<file path="src/rtl/guess_entry.sv">
// Guess entry front end: synchronises and debounces the key pad and enter button,
// builds a two-digit decimal value and commits it on enter.
module guess_entry #(
    parameter int DB_CNT = 16,
    parameter int DB_W   = 5
) (
    input  logic       clk,
    input  logic       rst,
    input  logic [9:0] DIP,
    input  logic       enter,
    input  logic       clear,
    output logic [7:0] datain,
    output logic       data_valid,
    output logic [7:0] entry,
    output logic [1:0] ndigits,
    output logic       overflow
);

    typedef enum logic [1:0] {IDLE, ONE, TWO} state_t;

    // {valid, digit}; anything other than exactly one key is "no key"
    function automatic logic [4:0] f_decode(input logic [9:0] k);
        logic [4:0] d;
        case (k)
            10'b0000000001: d = {1'b1, 4'd0};
            10'b0000000010: d = {1'b1, 4'd9};
            10'b0000000100: d = {1'b1, 4'd8};
            10'b0000001000: d = {1'b1, 4'd7};
            10'b0000010000: d = {1'b1, 4'd6};
            10'b0000100000: d = {1'b1, 4'd5};
            10'b0001000000: d = {1'b1, 4'd4};
            10'b0010000000: d = {1'b1, 4'd3};
            10'b0100000000: d = {1'b1, 4'd2};
            10'b1000000000: d = {1'b1, 4'd1};
            default:        d = 5'd0;
        endcase
        return d;
    endfunction

    logic [9:0]      r_dip_s1, r_dip_s2, r_dip_cand, r_dip_db, r_dip_prev;
    logic            r_ent_s1, r_ent_s2, r_ent_cand, r_ent_db, r_ent_prev;
    logic            r_clr_s1, r_clr_s2;
    logic [DB_W-1:0] r_dip_cnt, r_ent_cnt;

    state_t     r_state, w_state_nxt;
    logic [6:0] r_entry, w_entry_nxt;
    logic [1:0] r_ndigits, w_ndigits_nxt;
    logic       r_overflow, w_overflow_nxt;
    logic [7:0] r_datain, w_datain_nxt;
    logic       r_valid, w_valid_nxt;

    logic [4:0] w_dec;
    logic       w_key_evt, w_ent_evt;
    logic [7:0] w_acc_x10;

    // Synchroniser and debounce stage. The candidate load clock counts as the
    // first stable clock, so the debounced value loads DB_CNT synced clocks in.
    always_ff @(posedge clk or negedge rst) begin
        if (!rst) begin
            r_dip_s1   <= '0;
            r_dip_s2   <= '0;
            r_dip_cand <= '0;
            r_dip_db   <= '0;
            r_dip_prev <= '0;
            r_dip_cnt  <= '0;
            r_ent_s1   <= 1'b0;
            r_ent_s2   <= 1'b0;
            r_ent_cand <= 1'b0;
            r_ent_db   <= 1'b0;
            r_ent_prev <= 1'b0;
            r_ent_cnt  <= '0;
            r_clr_s1   <= 1'b0;
            r_clr_s2   <= 1'b0;
        end else begin
            r_dip_s1   <= DIP;
            r_dip_s2   <= r_dip_s1;
            r_ent_s1   <= enter;
            r_ent_s2   <= r_ent_s1;
            r_clr_s1   <= clear;
            r_clr_s2   <= r_clr_s1;
            r_dip_prev <= r_dip_db;
            r_ent_prev <= r_ent_db;

            if (r_dip_s2 != r_dip_cand) begin
                r_dip_cand <= r_dip_s2;
                r_dip_cnt  <= '0;
            end else if (r_dip_cnt == DB_W'(DB_CNT - 2)) begin
                r_dip_db <= r_dip_cand;
            end else begin
                r_dip_cnt <= r_dip_cnt + 1'b1;
            end

            if (r_ent_s2 != r_ent_cand) begin
                r_ent_cand <= r_ent_s2;
                r_ent_cnt  <= '0;
            end else if (r_ent_cnt == DB_W'(DB_CNT - 2)) begin
                r_ent_db <= r_ent_cand;
            end else begin
                r_ent_cnt <= r_ent_cnt + 1'b1;
            end
        end
    end

    // A key only counts when the pad was fully released before it
    assign w_dec     = f_decode(r_dip_db);
    assign w_key_evt = (r_dip_prev == 10'd0) && w_dec[4];
    assign w_ent_evt = r_ent_db && !r_ent_prev;
    assign w_acc_x10 = 8'(r_entry) * 8'd10 + 8'(w_dec[3:0]);

    always_comb begin
        w_state_nxt    = r_state;
        w_entry_nxt    = r_entry;
        w_ndigits_nxt  = r_ndigits;
        w_overflow_nxt = r_overflow;
        w_datain_nxt   = r_datain;
        w_valid_nxt    = 1'b0;
        if (r_clr_s2) begin
            w_state_nxt    = IDLE;
            w_entry_nxt    = '0;
            w_ndigits_nxt  = '0;
            w_overflow_nxt = 1'b0;
        end else if (w_ent_evt) begin
            w_datain_nxt   = {1'b0, r_entry};
            w_valid_nxt    = 1'b1;
            w_state_nxt    = IDLE;
            w_entry_nxt    = '0;
            w_ndigits_nxt  = '0;
            w_overflow_nxt = 1'b0;
        end else if (w_key_evt) begin
            case (r_state)
                IDLE: begin
                    if (w_dec[3:0] != 4'd0) begin
                        w_entry_nxt   = {3'b000, w_dec[3:0]};
                        w_ndigits_nxt = 2'd1;
                        w_state_nxt   = ONE;
                    end
                end
                ONE: begin
                    w_entry_nxt   = w_acc_x10[6:0];
                    w_ndigits_nxt = 2'd2;
                    w_state_nxt   = TWO;
                end
                TWO:     w_overflow_nxt = 1'b1;
                default: w_state_nxt = IDLE;
            endcase
        end
    end

    // Accumulator / commit stage
    always_ff @(posedge clk or negedge rst) begin
        if (!rst) begin
            r_state    <= IDLE;
            r_entry    <= '0;
            r_ndigits  <= '0;
            r_overflow <= 1'b0;
            r_datain   <= '0;
            r_valid    <= 1'b0;
        end else begin
            r_state    <= w_state_nxt;
            r_entry    <= w_entry_nxt;
            r_ndigits  <= w_ndigits_nxt;
            r_overflow <= w_overflow_nxt;
            r_datain   <= w_datain_nxt;
            r_valid    <= w_valid_nxt;
        end
    end

    assign datain     = r_datain;
    assign data_valid = r_valid;
    assign entry      = {1'b0, r_entry};
    assign ndigits    = r_ndigits;
    assign overflow   = r_overflow;

endmodule

</file>
<file path="config.mk">
export PLATFORM = ihp-sg13g2
export DESIGN_NAME = guess_entry
export DESIGN_NICKNAME = d
export VERILOG_FILES = /design/src/rtl/guess_entry.sv
export SDC_FILE = /design/constraint.sdc
export NUM_CORES = 1
export LEC_CHECK = 0
export BUFFER_PORTS_ARGS = -buffer_cell sg13g2_buf_2
export CORE_UTILIZATION = 55
export DETAILED_ROUTE_END_ITERATION = 6
export PLACE_DENSITY = 0.76
export SYNTH_ARGS = -nofsm -noshare
export SYNTH_HDL_FRONTEND = slang
export SYNTH_SLANG_ARGS = --single-unit
</file>
<file path="constraint.sdc">
create_clock -name clk -period 1.6 [get_ports clk]
set_input_delay 0.24 -clock clk [delete_from_list [all_inputs] [get_ports clk]]
set_output_delay 0.24 -clock clk [all_outputs]
set_load 0.005 [all_outputs]
</file>
==> results of run 1 <==
path summary, 6_finish.rpt:
check | end | cells after the start | slack [ns]
setup / recovery | r_entry[6] | 8 | 0.04
max in group asynchronous | r_dip_db[9] | 3 | 0.92
hold reg to reg | r_dip_s2[6] | 0 | 0.19
min in group clk | r_dip_s2[6] | 0 | 0.19
hold / removal | r_ent_cnt[0] | 1 | 0.13
setup reg to reg | r_entry[6] | 8 | 0.04
flip-flops by register name, indices dropped and copies added, names as in the netlist:
| name | cells |
|---|---|
| r_dip_s1 | 10 |
| ndigits | 2 |
| r_ent_cand | 1 |
| r_clr_s1 | 1 |
| r_dip_prev | 10 |
| r_clr_s2 | 1 |
| r_ent_s2 | 1 |
| r_ent_s1 | 1 |
| overflow | 1 |
| data_valid | 1 |
| datain | 7 |
| r_dip_db | 10 |
| r_dip_cand | 10 |
| r_entry | 7 |
| r_ent_db | 1 |
| r_ent_prev | 1 |
| r_state | 2 |
| r_dip_s2 | 10 |
| r_dip_cnt | 5 |
| r_ent_cnt | 5 |
what timing repair did:
action,CTS,global route
setup endpoints to repair,1,10
hold buffers,12,0
hold endpoints to repair,12,0
resized for setup,1,7
setup buffers,0,7
pin swaps,0,7
cell usage in the layout, fill, tap and decap left out, types with 6 or more instances in the layout:
| master | Yosys | final |
|---|---|---|
| dfrbpq_1 | 87 | 86 |
| buf_2 | 2 | 37 |
| buf_1 | 13 | 37 |
| nor2_1 | 27 | 26 |
| xor2_1 | 23 | 23 |
| inv_1 | 13 | 22 |
| o21ai_1 | 20 | 20 |
| mux2_1 | 19 | 19 |
| buf_8 | 7 | 16 |
| xnor2_1 | 14 | 14 |
| a21oi_1 | 14 | 14 |
| nand4_1 | 12 | 12 |
| dlygate4sd3_1 | 0 | 12 |
| nand3_1 | 10 | 10 |
| nand2_1 | 9 | 9 |
| nand2_2 | 9 | 9 |
| nor3_1 | 9 | 8 |
| nand2b_1 | 6 | 6 |
logic make-up after synthesis:
group | synth area share
AND/OR/NAND/NOR | 0.151
flip-flops | 0.587
AO/OA/AOI/OAI | 0.0627
buffers and inverters | 0.0744
XOR/XNOR | 0.0739
multiplexers | 0.0502
other | 0.000999
final cells by class:
type	instances	share of cell area
clock buffer	17	0.0484
tie	2	0.00179
timing repair buffer	87	0.101
multi-input combinational	216	0.308
clock inverter	9	0.00605
inverter	13	0.00873
sequential	87	0.526
layer usage:
layer   track usage  vias to the layer above  wire (um)
Metal3       0.0952                       60       4020
Metal5            0                        -          0
Metal2        0.181                     1170       5950
Metal1            -                     1411          -
Metal4            0                        0        308
power by group:
part,internal [mW],switching (mW),total [mW]
registers,2.97,0.0237,2.99
clock network,0.770,0.527,1.30
logic,0.0480,0.0492,0.0972
==> impl_metrics.toml, run 1 <==
[outcome]
status = "finished with violations"
failed_checks = "max-fanout violations"

[floorplan]
ios = 34
initial_core_util = 0.561
taps = 0
die_width_um = 150
core_um2 = 13000
dieArea_um2 = 22500
num_rows = 30
die_h_um = 150

[final_layout]
syn_to_final_growth_pct = 11.5
nets = 438
antennaDiodeCount = 0
seq_area_um2 = 4260
post-route-util = 0.625
nFillCells = 624
multi_input_comb_area_um2 = 2500
drive_above_1_share = 0.181
final_cells = 431
design_area_um2 = 8100

[clock_network]
max-clock-path-buffers = 2
htreeDepth = 4
clock_sinks = 87
clk_latency_ns = 0.34
cts_tree = "built"
clk_pin_slew_ns = 0.04
cts-root-buf = "buf_4"
cts_inserted_buffers = 17

[timing]
fin_setup_tns_ns = 0
finalCriticalPeriod_ns = 1.56
fmax_mhz = 640
worstMarginPinSlew_ns = 0.414
fin_crit_sh = 0.977
slew_headroom = 0.835
worst_hold_slack_ns = 0.128
final-max-slew-violation-count = 0
final-setup-viol-count = 0
hold_viol = 0
fanout_violations = 1
layout_setup_ws_ns = 0.0368
fin_skew_ns = 0.0148

[worst_setup_path]
r2r-start = "r_dip_db[5]"
crit_family = "compound AO/OA/AOI/OAI gates"
crit_fanout = 7
cp.arrival_ns = 1.78
crit_start = "r_dip_db[5]"
crit_required_ns = 1.81
crit_type = "reg -> reg"
cpMaxStageDelayCell = "a221oi_1"
slowest_delay_ns = 0.24
crit_buf_inv = 1
cp-start-kind = "flop"
crit_top_cell = "o21ai_1"
endpoint_kind = "flop"
crit_chain = "buf_2, or3_2, nor4_2, a21oi_1, a221oi_1, o21ai_1, xnor2_1, o21ai_1"

[grt]
grt_pass1_vias = 2728
antenna_found_initial = 0
track_usage = 0.0667
grt_pass1_wl_mm = 17.1
grt_max_degree = 17
grt-ovfl-total = 0

[place]
placedCellCount = 386
routabilityCongestion = 0.474
pre_cts_slack_ns = -0.00510
portBuffers = 31
dpl_cell_area_um2 = 7360
hpwl_mm = 7.40

[synth]
ys_seq_elements = 87
syn_area_um2 = 7260
ys.flop_type = "dfrbpq_1"
ys_top_cells_by_count = "dfrbpq_1 (87), nor2_1 (27), xor2_1 (23)"
yosys.area.top_type = "dfrbpq_1"
synthCells = 348
ys_warn_count = 1
ys_seq_area_frac = 0.587
avgSynthCellArea_um2 = 20.9
synth_most_common_cell = "dfrbpq_1"
ys_top_cells_by_area = "dfrbpq_1 (59%), mux2_1 (4.7%), xor2_1 (4.6%), xnor2_1 (2.8%), nor2_1 (2.7%)"
yosysTopAreaCellShare = 0.587
yosysUniqueCellTypes = 38

[route]
wirelength_mm = 10.3
vias = 2641
drc = 0
post_drt_via_cell_ratio = 6.13
wire_per_inst_um = 23.8
drtAntennaViolNets = 0
first_iter_violations = 131
drt_first_pass_iters = 4

[power_and_ir_drop]
p_per_area_nw_per_um2 = 541
total_power_mw = 4.39
peakVddDrop_mv = 9.34
p_leak_nw = 357

[min_path]
min_path_type = "in -> async"

[run]
maxCapViolCount = 0
Note: power is estimated with default switching activity, not from simulation.
==> run 2, diff against run 1 <==
--- a/config.mk
+++ b/config.mk
@@ -6,9 +6,9 @@
 export NUM_CORES = 1
 export LEC_CHECK = 0
 export BUFFER_PORTS_ARGS = -buffer_cell sg13g2_buf_2
-export CORE_UTILIZATION = 55
+export CORE_UTILIZATION = 47
 export DETAILED_ROUTE_END_ITERATION = 6
-export PLACE_DENSITY = 0.76
+export PLACE_DENSITY = 0.66
 export SYNTH_ARGS = -nofsm -noshare
 export SYNTH_HDL_FRONTEND = slang
 export SYNTH_SLANG_ARGS = --single-unit
==> impl_metrics.toml, run 2 (synthesis results as in run 1) <==
[outcome]
status = "finished with violations"
failed_checks = "max-fanout violations"

[clock_network]
clk_latency_ns = 0.33
cts-root-buf = "buf_4"
clock_sinks = 87
htreeDepth = 4
cts_tree = "built"
cts_inserted_buffers = 17
max-clock-path-buffers = 2
clk_pin_slew_ns = 0.04

[run]
maxCapViolCount = 0

[timing]
layout_setup_ws_ns = 0.0973
fanout_violations = 1
fmax_mhz = 665
fin_crit_sh = 0.939
finalCriticalPeriod_ns = 1.50
slew_headroom = 0.837
fin_skew_ns = 0.00653
rsz0062_at_grt = "true"
final-max-slew-violation-count = 0
worstMarginPinSlew_ns = 0.408
final-setup-viol-count = 0
hold_viol = 0
worst_hold_slack_ns = 0.147

[grt]
grt-ovfl-total = 0
grt_pass1_vias = 2721
grt_pass1_wl_mm = 17.2
grt_max_degree = 17
metal2_usage = 0.153
antenna_found_initial = 0
track_usage = 0.0582
gr-usage-metal4 = 0
metal3_usage = 0.0875
busiest_layer = "Metal2"

[route]
drc = 0
first_iter_violations = 123
wirelength_mm = 10.3
wire_per_inst_um = 23.7
drt_first_pass_iters = 4
drtAntennaViolNets = 0
wl_metal4_um = 143
wl_metal3_mm = 4.30
drt-metal2-wl_mm = 5.86
vias = 2628
post_drt_via_cell_ratio = 6.04

[floorplan]
die_h_um = 159
num_rows = 32
ios = 34
core_um2 = 15000
initial_core_util = 0.485
die_width_um = 159
dieArea_um2 = 25400
taps = 0

[final_layout]
syn_to_final_growth_pct = 11.6
antennaDiodeCount = 0
final_common_cell = "dfrbpq_1"
nets = 442
final_cell_mix = "dfrbpq_1 (83), buf_1 (42), buf_2 (35)"
multi_input_comb_area_um2 = 2460
nFillCells = 817
seq_area_um2 = 4270
drive_above_1_share = 0.175
design_area_um2 = 8100

[worst_setup_path]
reg2regPathDepth = 10
crit_type = "reg -> reg"
reg2reg_slack_ns = 0.1
crit_start = "r_dip_db[7]"
cp-start-kind = "flop"
endpoint_kind = "flop"
r2r_end = "r_state[1]"
r2r-start = "r_dip_db[7]"
crit_required_ns = 1.81
crit_fanout = 8
cp.arrival_ns = 1.72

[place]
dpl_cell_area_um2 = 7400
portBuffers = 31
routabilityCongestion = 0.473
hpwl_mm = 7.46
pre_cts_slack_ns = 0.0438

[power_and_ir_drop]
peakVddDrop_mv = 8.73
p_int_mw = 3.79
combPwrFrac = 0.023
swShare = 0.139
p_switching_mw = 0.613
p_leak_nw = 476
p_per_area_nw_per_um2 = 543
power_frac_seq = 0.679
clockPowerShare = 0.298

[min_path]
min_path_type = "in -> async"
==> run 2: routing by layer <==
| layer | part of all wire | vias up |
|---|---|---|
| Metal1 | - | 1417 |
| Metal2 | 0.57 | 1175 |
| Metal3 | 0.42 | 36 |
| Metal4 | 0.014 | 0 |
| Metal5 | 0 | - |
==> run 2: power by group through the flow <==
stage	Clock (mW)	Combinational [mW]	Sequential [mW]
after floorplan	0	0.0379	3.01
final	1.31	0.0995	2.99
after global placement	0	0.0794	3.02
after detailed placement	0	0.0814	3.02
after CTS	1.34	0.0996	2.99
after global routing	1.43	0.111	2.99
==> run 2: worst max path at each step <==
| stage | to | slack [ns] | cells past startpoint |
|---|---|---|---|
| after floorplan | r_entry[6] | 0.19 | 9 |
| after global placement | r_entry[6] | 0.1 | 8 |
| after detailed placement | ndigits[0] | 0.04 | 7 |
| after CTS | ndigits[0] | 0.02 | 7 |
| after global routing | r_entry[6] | -0.01 | 8 |
| final | r_state[1] | 0.1 | 10 |
==> run 2: layout make-up <==
| class | instances | area share |
|---|---|---|
| Clock buffer | 17 | 0.0484 |
| Clock inverter | 9 | 0.00605 |
| Inverter | 13 | 0.00873 |
| Multi-Input combinational cell | 216 | 0.304 |
| Sequential cell | 87 | 0.527 |
| Tie cell | 2 | 0.00179 |
| Timing Repair Buffer | 91 | 0.105 |
==> run 2: worst max-delay path, stage by stage (launching register included) <==
cell,delay [ns]
dfrbpq_1,0.24
nor4_1,0.22
and2_1,0.15
a221oi_1,0.14
buf_1,0.10
buf_1,0.07
a21oi_2,0.11
buf_1,0.13
nand2_1,0.07
xor2_1,0.11
nor2_1,0.05
==> run 2: timing repair <==
item	in CTS	in global routing
hold buffers	12	0
resized for setup	0	5
setup buffers	0	6
setup endpoints to repair	0	10
endpoints found under the hold margin	12	0
==> run 2: per-stage QoR <==
step	cells	total power [mW]	TNS, ns	util
detailed placement	391	3.10	0	0.494
finish	435	4.40	0	0.541
CTS	429	4.43	0	0.537
global route	435	4.54	-0.0159	0.541
floorplan	349	3.05	0	-
global placement	391	3.10	0	0.494
==> run 3, diff against run 2 <==
--- a/config.mk
+++ b/config.mk
@@ -8,7 +8,7 @@
 export BUFFER_PORTS_ARGS = -buffer_cell sg13g2_buf_2
 export CORE_UTILIZATION = 47
 export DETAILED_ROUTE_END_ITERATION = 6
-export PLACE_DENSITY = 0.66
+export PLACE_DENSITY = 0.76
 export SYNTH_ARGS = -nofsm -noshare
 export SYNTH_HDL_FRONTEND = slang
 export SYNTH_SLANG_ARGS = --single-unit
==> impl_metrics.toml, run 3 (synthesis results as in run 1) <==
[route]
wl_metal4_um = 256
drt_first_pass_iters = 4
wl_metal3_mm = 4.07
drtAntennaViolNets = 0
drc = 0
post_drt_via_cell_ratio = 6.15
vias = 2688
wirelength_mm = 10.5
wire_per_inst_um = 24.1
first_iter_violations = 189
drt-metal2-wl_mm = 6.18

[outcome]
failed_checks = "max-fanout violations"
status = "finished with violations"

[floorplan]
die_width_um = 159
dieArea_um2 = 25400
initial_core_util = 0.485
die_h_um = 159
taps = 0
ios = 34
core_um2 = 15000
num_rows = 32

[power_and_ir_drop]
p_per_area_nw_per_um2 = 540
peakVddDrop_mv = 7.28
p_leak_nw = 480

[run]
maxCapViolCount = 0

[final_layout]
final_cells = 437
final_cell_mix = "dfrbpq_1 (86), buf_1 (45), buf_2 (34)"
antennaDiodeCount = 0
syn_to_final_growth_pct = 11.9
final_common_cell = "dfrbpq_1"
seq_area_um2 = 4260
design_area_um2 = 8130
nets = 444
nFillCells = 791
multi_input_comb_area_um2 = 2480
drive_above_1_share = 0.172

[clock_network]
clock_sinks = 87
cts_inserted_buffers = 17
clk_pin_slew_ns = 0.03
cts-root-buf = "buf_4"
cts_tree = "built"
clk_latency_ns = 0.33
max-clock-path-buffers = 2
htreeDepth = 4

[place]
hpwl_mm = 7.77
routabilityCongestion = 0.479
placedCellCount = 393
pre_cts_slack_ns = 0.0492
dpl_cell_area_um2 = 7410
portBuffers = 31

[worst_setup_path]
endpoint_kind = "flop"
reg2reg_slack_ns = 0.08
slowest_delay_ns = 0.22
crit_type = "reg -> reg"
r2r_end = "r_entry[5]"
crit_fanout = 6
r2r-start = "r_dip_db[9]"
cp-start-kind = "flop"
cp.arrival_ns = 1.74
crit_family = "simple AND/OR/NAND/NOR gates"
crit_chain = "buf_1, nor4_1, nand4_1, buf_2, and2_1, a221oi_1, nand2_1, or3_1, nand3_1"
crit_buf_inv = 2
cpMaxStageDelayCell = "dfrbpq_1"
crit_required_ns = 1.81
reg2regPathDepth = 9

[grt]
metal3_usage = 0.0835
metal2_usage = 0.162
gr-usage-metal4 = 0
grt_pass1_wl_mm = 17.4
grt_pass1_vias = 2748
busiest_layer = "Metal2"
track_usage = 0.0589
antenna_found_initial = 0
grt-ovfl-total = 0
grt_max_degree = 17

[timing]
slew_headroom = 0.837
final-max-slew-violation-count = 0
fanout_violations = 1
hold_viol = 0
layout_setup_ws_ns = 0.0750
fin_skew_ns = 0.00434
worst_hold_slack_ns = 0.132
finalCriticalPeriod_ns = 1.52
final-setup-viol-count = 0
fin_crit_sh = 0.953
worstMarginPinSlew_ns = 0.408
fmax_mhz = 656

[min_path]
min_path_type = "in -> async"
run 3: cell types whose count changed in the layout (fill, tap and decap cells not counted), sizes merged:
cell,previous run,this run
buf,96,98
run 3: per-stage QoR:
step	util	TNS, ns	power, mW
final	0.543	0	4.39
after global routing	0.543	-0.00160	4.52
after CTS	0.537	0	4.42
after detailed placement	0.495	0	3.10
after global placement	0.495	0	3.10
after floorplan	-	0	3.05
run 3: how the worst max path moves through the flow:
stage	startpoint	end	depth (start not counted)
3_5_place_dp	r_dip_db[9]	ndigits[1]	8
3_3_place_gp	r_dip_db[8]	r_entry[6]	8
4_1_cts	r_dip_db[9]	ndigits[1]	8
5_1_grt	r_dip_db[8]	r_entry[5]	9
2_1_floorplan	r_dip_db[5]	r_entry[6]	9
6_report	r_dip_db[9]	r_entry[5]	9
run 3: report_power, final:
part / total (mW) / switching [mW] / internal, mW
logic: 0.101 / 0.0512 / 0.0496
clock network: 1.30 / 0.532 / 0.770
registers: 2.99 / 0.0215 / 2.97
run 3: routing by layer:
metal / part of all wire / vias up
Metal1: - / 1428
Metal2: 0.59 / 1203
Metal3: 0.39 / 57
Metal4: 0.024 / 0
Metal5: 0 / -
run 3: area by class of cell:
cell class / instances / share of cell area
Clock inverter: 9 / 0.00603
Inverter: 13 / 0.00871
Multi-Input combinational cell: 216 / 0.305
Clock buffer: 17 / 0.0482
Tie cell: 2 / 0.00179
Timing Repair Buffer: 93 / 0.106
Sequential cell: 87 / 0.525
run 3: repair_timing:
action | CTS | global route
gates resized for setup | 0 | 6
hold buffers | 12 | 0
hold endpoints to repair | 12 | 0
endpoints found under the setup margin | 0 | 10
setup buffers | 0 | 6
